`config.mk`:
```
export PLATFORM = ihp-sg13g2
export DESIGN_NAME = alu_operand_sequencer
export DESIGN_NICKNAME = d
export VERILOG_FILES = /design/src/rtl/alu_operand_sequencer_pkg.sv /design/src/rtl/alu_operand_sequencer.sv
export SDC_FILE = /design/constraint.sdc
export NUM_CORES = 1
export LEC_CHECK = 0
export ABC_AREA = 0
export BUFFER_PORTS_ARGS = -buffer_cell sg13g2_buf_2
export CAP_MARGIN = 20
export CORE_UTILIZATION = 45
export DETAILED_ROUTE_END_ITERATION = 7
export HOLD_SLACK_MARGIN = 0.05
export PLACE_DENSITY = 0.77
export RECOVER_POWER = 100
export SETUP_SLACK_MARGIN = 0.02
export SLEW_MARGIN = 40
export SYNTH_ARGS = -nofsm -noshare
export SYNTH_HDL_FRONTEND = slang
export SYNTH_SLANG_ARGS = --single-unit
```
`constraint.sdc`:
```
create_clock -name clk -period 1 [get_ports clk]
set_clock_uncertainty 0.15 [all_clocks]
set_input_delay 0.2 -clock clk [delete_from_list [all_inputs] [get_ports clk]]
set_output_delay 0.2 -clock clk [all_outputs]
set_load 0.01 [all_outputs]
```
`src/rtl/alu_operand_sequencer_pkg.sv`:
```
// Shared ALU definitions for the operand sequencer.
//   state_e   : sequencer FSM states (2-bit, 00/01/10; 11 is illegal)
//   ALU_WIDTH : operand width of the ALU bitwise units (XOR unit width)
package alu_operand_sequencer_pkg;

  localparam int ALU_WIDTH = 8;

  typedef enum logic [1:0] {
    LOAD_X = 2'b00,
    LOAD_Y = 2'b01,
    HOLD   = 2'b10
  } state_e;

endpackage

```
`src/rtl/alu_operand_sequencer.sv`:
```
// Operand sequencer for the ALU bitwise units.
// Collects an X then a Y operand over one shared bus in two beats. It holds the
// pair on x_out/y_out until consumed and counts consumed pairs.
//
// Handshake: a beat is accepted on a rising edge with in_valid && in_ready.
// A pair is consumed on a rising edge with out_valid && out_ready. Neither
// valid may depend on the matching ready. in_data is sampled only on accept.
//
// Ports:
//   clk, rst_n          : clock, asynchronous active-low reset
//   in_data/in_valid/in_ready : operand beats (X first, then Y)
//   clr                 : synchronous abort of a partially loaded pair
//   x_out/y_out         : held operand pair; bit i feeds the unit's x_i/y_i
//   out_valid/out_ready : pair handshake toward the bitwise units
//   pair_count          : consumed-pair count, wraps modulo 2^CNT_W
//   state_o             : current FSM state (debug)
module alu_operand_sequencer
  import alu_operand_sequencer_pkg::*;
#(
  parameter int WIDTH = ALU_WIDTH,
  parameter int CNT_W = 8
) (
  input  logic             clk,
  input  logic             rst_n,
  input  logic [WIDTH-1:0] in_data,
  input  logic             in_valid,
  output logic             in_ready,
  input  logic             clr,
  output logic [WIDTH-1:0] x_out,
  output logic [WIDTH-1:0] y_out,
  output logic             out_valid,
  input  logic             out_ready,
  output logic [CNT_W-1:0] pair_count,
  output logic [1:0]       state_o
);

  state_e           state_q, state_d;
  logic [WIDTH-1:0] x_q, x_d;
  logic [WIDTH-1:0] y_q, y_d;
  logic [CNT_W-1:0] cnt_q, cnt_d;

  always_ff @(posedge clk or negedge rst_n) begin
    if (!rst_n) begin
      state_q <= LOAD_X;
      x_q     <= '0;
      y_q     <= '0;
      cnt_q   <= '0;
    end else begin
      state_q <= state_d;
      x_q     <= x_d;
      y_q     <= y_d;
      cnt_q   <= cnt_d;
    end
  end

  always_comb begin
    state_d   = state_q;
    x_d       = x_q;
    y_d       = y_q;
    cnt_d     = cnt_q;
    in_ready  = 1'b0;
    out_valid = 1'b0;
    case (state_q)
      LOAD_X: begin
        in_ready = !clr;
        if (in_valid && !clr) begin
          x_d     = in_data;
          state_d = LOAD_Y;
        end
      end
      LOAD_Y: begin
        in_ready = !clr;
        if (clr) begin
          // Pending X is simply abandoned; it is overwritten by the next X.
          state_d = LOAD_X;
        end else if (in_valid) begin
          y_d     = in_data;
          state_d = HOLD;
        end
      end
      HOLD: begin
        out_valid = 1'b1;
        // A new X may enter on the same edge the pair leaves; clr only
        // blocks that beat and never drops the held pair.
        in_ready  = out_ready && !clr;
        if (out_ready) begin
          cnt_d = cnt_q + 1'b1;
          if (in_valid && !clr) begin
            x_d     = in_data;
            state_d = LOAD_Y;
          end else begin
            state_d = LOAD_X;
          end
        end
      end
      default: state_d = LOAD_X;  // illegal encoding 11 recovers
    endcase
  end

  assign x_out      = x_q;
  assign y_out      = y_q;
  assign pair_count = cnt_q;
  assign state_o    = state_q;

endmodule
```
==> results.cfg, run 1 <==
[outcome]
status = finished, violations left
violations = setup timing

[sta]
slew_headroom = 0.9102
setup_viol = 27
rsz0062_at_grt = true
fmax_ghz = 0.9014
drv_fanout = 0
period_share = 1.109
min_period_ps = 1109
setup_ws_ps = -109.4
slew_viol_final = 0
hold_violations = 0
tightest_slew_ps = 225.1

[power_and_ir_drop]
combPwrFrac = 0.210
ir_drop_mv = 4.967
power.switching_uw = 529.5
switching_share = 0.2012
intPower_mw = 2.103
seqPwrFrac = 0.670
p_leak_nw = 105.8
power.density_nw_per_um2 = 914.8
clock_power_share = 0.120

[logic_synthesis]
yosys-top-cells-area = dfrbpq_1 64%, mux2_1 15%, xnor2_1 3.7%
syn_area_um2 = 1981
yosys_warnings = 1
avgSynthCellArea_um2 = 25.08
syn_inst = 79
synth_cell_types = 20
ys_seq_elements = 26
synth_top_area_cell = dfrbpq_1
synth_nets = 92
ys.flop_type = dfrbpq_1
seq_area_frac_synth = 0.6429
synth.top_cell.area_share = 0.6429

[layout]
multiInputGateArea_um2 = 718.5
drive_gt1_frac = 0.3558
n_antenna_cell = 0
fin_nets = 175
area_growth_pct = 45.24
seqCellArea_um2 = 1279
fillerInstances = 208
stdcell_count = 163

[critical_path]
reg2reg_from = state_o[0]
worstPathMaxFanout = 3
cpPeakStageDelay_ps = 200
critical_path_class = reg2reg
required_ps = 940
reg2reg_depth = 5
end_kind = flip-flop
slowest_stage = dfrbpq_1
r2r_end = y_out[2]
r2r_slack_ps = -110
arrival_ps = 1050
cp_cell_sequence = buf_2, nor2b_2, nor2b_2, buf_2, mux2_1
start_kind = flip-flop

[clock_network]
cts.reportedPaths.clkPinSlew_ps = 70
clockBufferDepth = 2
cts_root_buffer = buf_2
cts_tree = done
ctsHtreeMaxLevel = 2
clk_latency_ps = 200
clock_sinks = 26
cts_buffers = 5

[route]
vias = 866
drt_wl_total_um = 4176
routed-wl-metal3_um = 1676
wirelength_metal2_um = 2456
wl_metal4_um = 43
ant_nets = 0
first_pass_iters = 4
drt_iter0_drc = 33
viasPerCell = 5.313
route.detailed.drc = 0
drt-wirelength-per-cell_um = 25.62

[flow_run]
maxCapViolations = 0

[floorplan]
core_um2 = 4226
io_pins = 41
die_w_um = 101.4
rows = 17
tap_cells = 0
dieArea_um2 = 10270
die_h_um = 101.4
initial_utilization = 0.4689

[worst_hold_path]
min_path_type = in2reg
hold_path.startpoint = in_valid
min_to = state_o[0]
hold-path-cell-count = 3

[global_route]
grt_use_total = 0.05742
grt.overflow.total = 0
antenna_found_initial = 0
grt_pass1_vias = 933
grt_pass1_wl_um = 6494
grt_max_degree = 9

[placed_design]
port_buffers = 40
place_hpwl_um = 3106
pre_cts_slack_ps = -53.59
routabilityCongestion = 0.5216
placedCellCount = 135
## power by group through the flow
stage / Sequential (mW) / Clock, mW / Combinational [mW]
2_1_floorplan: 1.82 / 0 / 0.158
3_3_place_gp: 1.77 / 0 / 0.471
3_5_place_dp: 1.78 / 0 / 0.484
4_1_cts: 1.75 / 0.332 / 0.529
5_1_grt: 1.78 / 0.361 / 0.598
6_report: 1.76 / 0.317 / 0.552
## registers in the layout, indices dropped and copies added (netlist names)
name and count:
state_o 2, y_out 8, x_out 8, pair_count 8
## cells by family after synthesis
group | Yosys count | synth area share
XOR/XNOR | 8 | 0.05861
AO/OA/AOI/OAI | 2 | 0.009158
AND/OR/NAND/NOR | 23 | 0.1300
multiplexers | 16 | 0.1465
flip-flops | 26 | 0.6429
buffers and inverters | 4 | 0.01282
## metal layers
metal / GRT usage / vias up / part of all wire
Metal4: 0 / 0 / 0.010
Metal2: 0.1564 / 397 / 0.59
Metal3: 0.08362 / 10 / 0.40
Metal1: - / 459 / -
Metal5: 0 / - / 0
## cell usage after synthesis, types with 3 or more instances
cell type / count
mux2_1: 16
nor2b_1: 3
xor2_1: 3
nand4_1: 3
inv_1: 3
xnor2_1: 5
dfrbpq_1: 26
nand2b_1: 3
## how the worst max path moves through the flow
stage          startpoint            end  slack (ps)  depth (start not counted)
2_1_floorplan  state_o[0]       y_out[0]         -20                          4
3_3_place_gp          clr       y_out[0]         -40                          5
3_5_place_dp          clr       y_out[0]         -50                          5
4_1_cts        state_o[0]  pair_count[7]         -70                          6
5_1_grt        state_o[0]       y_out[2]        -160                          5
6_report       state_o[0]       y_out[2]        -110                          5
## repair_timing
action,4_1_cts,5_1_grt
hold buffers,8,2
setup endpoints to repair,25,33
endpoints found under the hold margin,12,3
pin swaps,5,2
setup buffers,8,5
gates resized for setup,13,12
## critical path, delay by kind of cell, from the launching register on
family                 cells  cell delay [ps]
flip-flops                 1              200
multiplexers               1              160
AND/OR/NAND/NOR            2              280
buffers and inverters      2              210
## stage by stage
| stage | hold slack [ps] | total power [mW] | area, um^2 | TNS [ps] | util |
|---|---|---|---|---|---|
| 2_1_floorplan | 102.7 | 1.981 | 1998 | -314.9 | - |
| 3_3_place_gp | 117.9 | 2.242 | 2500 | -223.4 | 0.5917 |
| 3_5_place_dp | 133.4 | 2.266 | 2500 | -578.0 | 0.5917 |
| 4_1_cts | 50.06 | 2.615 | 2805 | -455.5 | 0.6638 |
| 5_1_grt | 59.82 | 2.738 | 2878 | -3490 | 0.6810 |
| 6_report | 75.27 | 2.632 | 2878 | -1799 | 0.6810 |
## cell usage in the layout (no fill, tap or decap), types with 2 or more instances in the layout
master	netlist	routed
buf_2	1	34
dfrbpq_2	0	3
xor2_1	3	3
mux2_1	16	16
inv_1	3	4
nor4_2	2	2
and2_1	2	2
dlygate4sd3_1	0	10
dfrbpq_1	26	23
buf_4	0	2
a21oi_2	0	2
nor2b_2	1	4
buf_8	0	5
nand4_1	3	3
nor3_2	1	2
buf_1	0	32
xnor2_1	5	5
nand2b_1	3	3
nand3b_1	2	2
## layout make-up
class / count / share of cell area
Clock buffer: 6 / 0.01828
Clock inverter: 2 / 0.003783
Inverter: 3 / 0.006305
Multi-Input combinational cell: 49 / 0.2497
Sequential cell: 26 / 0.4445
Timing Repair Buffer: 77 / 0.2774
No activity file was read; power rests on OpenSTA's default activity.
==> inputs of run 2 (changes only) <==
--- a/config.mk
+++ b/config.mk
@@ -5,13 +5,12 @@
 export SDC_FILE = /design/constraint.sdc
 export NUM_CORES = 1
 export LEC_CHECK = 0
-export ABC_AREA = 0
+export ABC_AREA = 1
 export BUFFER_PORTS_ARGS = -buffer_cell sg13g2_buf_2
-export CAP_MARGIN = 20
 export CORE_UTILIZATION = 45
 export DETAILED_ROUTE_END_ITERATION = 7
 export HOLD_SLACK_MARGIN = 0.05
-export PLACE_DENSITY = 0.77
+export PLACE_DENSITY = 0.76
 export RECOVER_POWER = 100
 export SETUP_SLACK_MARGIN = 0.02
 export SLEW_MARGIN = 40
==> results.cfg, run 2 <==
[logic_synthesis]
synth_nets = 121
yosys_warnings = 1
synth_top_area_cell = dfrbpq_1
synth.top_cell.area_share = 0.6240
syn_area_um2 = 2041
yosys-top-cells-area = dfrbpq_1 62%, nand2_1 7.1%, o21ai_1 7.1%
ys_seq_elements = 26
avgSynthCellArea_um2 = 18.90
syn_inst = 108
seq_area_frac_synth = 0.6240
ys.flop_type = dfrbpq_1
synth_cell_types = 17
synth_most_common_cell = dfrbpq_1
synth_common_cells = 26 x dfrbpq_1, 20 x nand2_1, 16 x o21ai_1

[global_route]
grt_max_degree = 9
grt.overflow.total = 0
grt_use_total = 0.05783
antenna_found_initial = 0
grt_pass1_vias = 983
grt_pass1_wl_um = 6559

[clock_network]
cts_tree = done
ctsHtreeMaxLevel = 2
cts_buffers = 5
clk_latency_ps = 200
clockBufferDepth = 2
cts.reportedPaths.clkPinSlew_ps = 80
clock_sinks = 26
cts_root_buffer = buf_2

[critical_path]
required_ps = 910
start_kind = flip-flop
cp_cell_sequence = inv_4, nand2_2, inv_4, buf_8, nand2_2, nand3_1, buf_2, o21ai_1
reg2reg_from = state_o[0]
critPathBufInv = 4
arrival_ps = 1030
cpLargestDelayFamily = buffers and inverters
critical_path_class = reg2reg
slowest_stage = dfrbpq_2
end_kind = flip-flop
cpPeakStageDelay_ps = 220
worstPathMaxFanout = 4
startpoint = state_o[0]

[outcome]
status = finished, violations left
violations = setup timing

[worst_hold_path]
min_path_type = in2reg
hold_path.startpoint = in_valid

[floorplan]
core_um2 = 4287
tap_cells = 0
io_pins = 41
rows = 17
die_h_um = 102.4
dieArea_um2 = 10480
die_w_um = 102.4
initial_utilization = 0.4761

[route]
ant_nets = 0
routed-wl-metal3_um = 1601
drt_iter0_drc = 50
first_pass_iters = 4
viasPerCell = 4.947
drt-wirelength-per-cell_um = 22.28
vias = 930
drt_wl_total_um = 4189
wirelength_metal2_um = 2576
wl_metal4_um = 11
route.detailed.drc = 0

[sta]
drv_fanout = 0
whs_ps = 66.99
tightest_slew_ps = 147.5
hold_violations = 0
rsz0062_at_grt = true
setup_viol = 25
slew_headroom = 0.9412
period_share = 1.126
fin_tns_setup_ps = -1367
fmax_ghz = 0.8880
setup_ws_ps = -126.1
min_period_ps = 1126
slew_viol_final = 0

[placed_design]
port_buffers = 40
place_hpwl_um = 3123
routabilityCongestion = 0.5141
pre_cts_slack_ps = -84.39

[flow_run]
maxCapViolations = 0

[layout]
fin_util = 0.6521
fin_nets = 201
n_antenna_cell = 0
drive_gt1_frac = 0.2766
area_growth_pct = 36.98
final_common_cell = buf_1
layout_common_cells = 38 x buf_1, 28 x buf_2, 24 x dfrbpq_1

[power_and_ir_drop]
p_total_mw = 2.572
power.density_nw_per_um2 = 920.1
p_leak_nw = 111.3
ir_drop_mv = 8.562
run 2: cell types whose count changed after synthesis, moves of 2 or more:
| cell | before | now |
|---|---|---|
| nor2b_1 | 3 | 1 |
| and2_1 | 2 | 0 |
| nand2b_1 | 3 | 0 |
| nand2_2 | 0 | 5 |
| buf_4 | 0 | 2 |
| mux2_1 | 16 | 0 |
| inv_1 | 3 | 15 |
| inv_4 | 0 | 2 |
| nor2_2 | 0 | 2 |
| nor4_2 | 2 | 0 |
| o21ai_1 | 0 | 16 |
| nand2_1 | 2 | 20 |
| xor2_1 | 3 | 0 |
run 2: routing by layer:
layer	up-vias	global-route usage	part of all wire
Metal5	-	0	0
Metal4	0	0	0.0026
Metal3	4	0.07845	0.38
Metal2	406	0.1650	0.61
Metal1	520	-	-
run 2: cell families (layout without fill, tap and decap cells):
| family | count (synthesis) | after routing | share of synthesized area |
|---|---|---|---|
| AO/OA/AOI/OAI | 19 | 19 | 0.08444 |
| flip-flops | 26 | 26 | 0.6240 |
| XOR/XNOR | 6 | 6 | 0.04267 |
| AND/OR/NAND/NOR | 37 | 37 | 0.1618 |
| buffers and inverters | 20 | 100 | 0.08711 |
run 2: final timing paths:
path                                      end  slack (ps)  cells after the start
worst min register to register  pair_count[7]         140                      1
worst max-delay path                 x_out[6]        -130                      8
worst min-delay path               state_o[0]          70                      4
worst max register to register       x_out[6]        -130                      8
min in group asynchronous          state_o[1]         450                      2
max in group asynchronous            x_out[0]          40                      3
run 2: area by class of cell:
type | count | area [um^2]
clock buffer | 5 | 45.36
fill | 222 | 1491
inverter | 17 | 103.4
sequential | 26 | 1277
timing repair buffer | 76 | 745.7
multi-input combinational | 62 | 613.3
clock inverter | 2 | 10.89
run 2: worst reg2reg max path: cells and delay by family, from the launching register on:
family                 cells  stage delay [ps]
DFF                        1              220
AOI/OAI and AO/OA          1              130
and+or+nand+nor            3              220
buffers and inverters      4              270
run 2: through the flow:
stage | std cells | area, um^2
3_5_place_dp | 158 | 2446
5_1_grt | 188 | 2796
6_report | 188 | 2796
2_1_floorplan | 108 | 2041
3_3_place_gp | 158 | 2446
4_1_cts | 186 | 2760
run 2: power breakdown:
part / total [mW] / internal [mW] / switching [mW]
clock: 0.313 / 0.107 / 0.206
combinational: 0.473 / 0.214 / 0.258
sequential: 1.79 / 1.69 / 0.0961
run 2: timing repair:
item,4_1_cts,5_1_grt
setup buffers,13,6
hold endpoints to repair,14,1
pin swaps,4,12
gates resized for setup,9,11
setup endpoints to repair,18,28
hold buffers,8,1
==> inputs of run 3 (changes only) <==
--- a/config.mk
+++ b/config.mk
@@ -5,12 +5,13 @@
 export SDC_FILE = /design/constraint.sdc
 export NUM_CORES = 1
 export LEC_CHECK = 0
-export ABC_AREA = 1
 export BUFFER_PORTS_ARGS = -buffer_cell sg13g2_buf_2
-export CORE_UTILIZATION = 45
+export CELL_PAD_IN_SITES_DETAIL_PLACEMENT = 0
+export CELL_PAD_IN_SITES_GLOBAL_PLACEMENT = 1
+export CORE_UTILIZATION = 36
 export DETAILED_ROUTE_END_ITERATION = 7
 export HOLD_SLACK_MARGIN = 0.05
-export PLACE_DENSITY = 0.76
+export PLACE_DENSITY_LB_ADDON = 0.1
 export RECOVER_POWER = 100
 export SETUP_SLACK_MARGIN = 0.02
 export SLEW_MARGIN = 40
==> results.cfg, run 3 (synthesis results as in run 1) <==
[layout]
layout_common_cells = 43 x buf_1, 23 x dfrbpq_1, 21 x buf_2
fin_nets = 175
stdcell_count = 163
area_growth_pct = 43.32
fillerInstances = 312
n_antenna_cell = 0
drive_gt1_frac = 0.2761
final_common_cell = buf_1

[sta]
tightest_slew_ps = 219.6
period_share = 1.042
whs_ps = 67.65
slew_viol_final = 0
setup_viol = 11
hold_violations = 0
slew_headroom = 0.9124
rsz0062_at_grt = true
fmax_ghz = 0.9597
setup_ws_ps = -42.03
min_period_ps = 1042
drv_fanout = 0

[critical_path]
cpLargestDelayFamily = flip-flops
slowest_stage = dfrbpq_2
start_kind = flip-flop
reg2reg_depth = 4
reg2reg_from = state_o[0]
arrival_ps = 690
r2r_end = y_out[7]
cpPeakStageDelay_ps = 200
worstPathMaxFanout = 4
end_kind = output port
r2r_slack_ps = -30
critical_path_class = reg2out
required_ps = 650
critPathBufInv = 3
cp_cell_sequence = buf_8, inv_4, nand2_2, a21oi_2, buf_2

[clock_network]
clock_sinks = 26
cts_root_buffer = buf_4
clockBufferDepth = 2
cts.reportedPaths.clkPinSlew_ps = 50
ctsHtreeMaxLevel = 2
cts_buffers = 5
cts_tree = done
clk_latency_ps = 200

[outcome]
status = finished, violations left
violations = setup timing

[global_route]
antenna_found_initial = 0
grt_pass1_wl_um = 6235
grt.overflow.total = 0
grt_max_degree = 9
grt_pass1_vias = 957
grt_use_total = 0.04882

[worst_hold_path]
min_to = state_o[0]
min_path_type = in2reg
hold-path-cell-count = 3
hold_path.startpoint = clr

[power_and_ir_drop]
p_leak_nw = 169.9
switching_share = 0.1941
intPower_mw = 2.142
seqPwrFrac = 0.659
ir_drop_mv = 6.488
combPwrFrac = 0.182
clock_power_share = 0.159
power.switching_uw = 515.7
power.density_nw_per_um2 = 935.9

[route]
ant_nets = 0
route.detailed.drc = 0
drt_iter0_drc = 21
viasPerCell = 5.153
vias = 840
drt_wl_total_um = 3912
drt-wirelength-per-cell_um = 24.00
first_pass_iters = 4

[floorplan]
core_um2 = 5309
initial_utilization = 0.3732
io_pins = 41
dieArea_um2 = 11920
rows = 19
tap_cells = 0
die_h_um = 109.2
die_w_um = 109.2

[placed_design]
placedCellCount = 135
routabilityCongestion = 0.5146
place_hpwl_um = 2937
port_buffers = 40

[flow_run]
maxCapViolations = 0
## run 3: cell types whose count changed in the layout (fill, tap and decap cells not counted), moves of 4 or more
cell and change:
nand2_2 -5, inv_1 -13, mux2_1 +16, buf_2 -7
buf_1 +5, o21ai_1 -16, nand2_1 -18, buf_4 +4
## run 3: per-stage QoR
step                  util  worst slack, ps  TNS, ps  area (um^2)  power [mW]
finish              0.5349           -42.03   -217.9         2840       2.657
global route        0.5349           -89.30    -1183         2840       2.783
CTS                 0.5386           -55.65   -186.8         2859       2.735
detailed placement  0.4778           -52.03   -690.4         2537       2.265
global placement    0.4778           -39.64   -475.6         2537       2.260
floorplan                -           -20.94   -314.9         1998       1.981
## run 3: worst register-to-register path, stage delays in order, from the launching register on
cell and delay [ps]:
dfrbpq_2 210, nor2b_1 130, nor2b_2 150, buf_8 110, mux2_1 160
## run 3: how the worst max path moves through the flow
stage | from | end | slack [ps] | depth (start not counted)
after floorplan | state_o[0] | y_out[0] | -20 | 4
after global placement | clr | y_out[6] | -40 | 5
after detailed placement | clr | y_out[7] | -50 | 5
after CTS | state_o[0] | in_ready | -60 | 5
after global routing | state_o[0] | in_ready | -90 | 5
final | state_o[0] | in_ready | -40 | 5
## run 3: cell type report
class	count	area (um^2)	area share
flip-flops and latches	26	1279	0.4505
repair buffers	77	742.1	0.2613
multi-input cells	49	705.8	0.2486
clock buffers	6	79.83	0.02811
inverters	3	21.77	0.007668
clock inverters	2	10.89	0.003834
## run 3: power groups by stage
| stage | Sequential [mW] | Clock, mW | Combinational (mW) |
|---|---|---|---|
| global placement | 1.77 | 0 | 0.488 |
| global route | 1.77 | 0.477 | 0.533 |
| CTS | 1.76 | 0.442 | 0.533 |
| finish | 1.75 | 0.422 | 0.483 |
| detailed placement | 1.78 | 0 | 0.488 |
| floorplan | 1.82 | 0 | 0.158 |
## run 3: layer usage
metal	global-route usage	vias to the layer above	routed length, um
Metal1	-	462	-
Metal2	0.1263	363	2137
Metal3	0.07576	15	1658
Metal4	0	0	116
Metal5	0	-	0
## run 3: what timing repair did
action,4_1_cts,5_1_grt
pin swaps,3,2
endpoints found under the hold margin,10,1
hold buffers,8,1
setup buffers,6,5
endpoints found under the setup margin,22,29
gates resized for setup,11,4
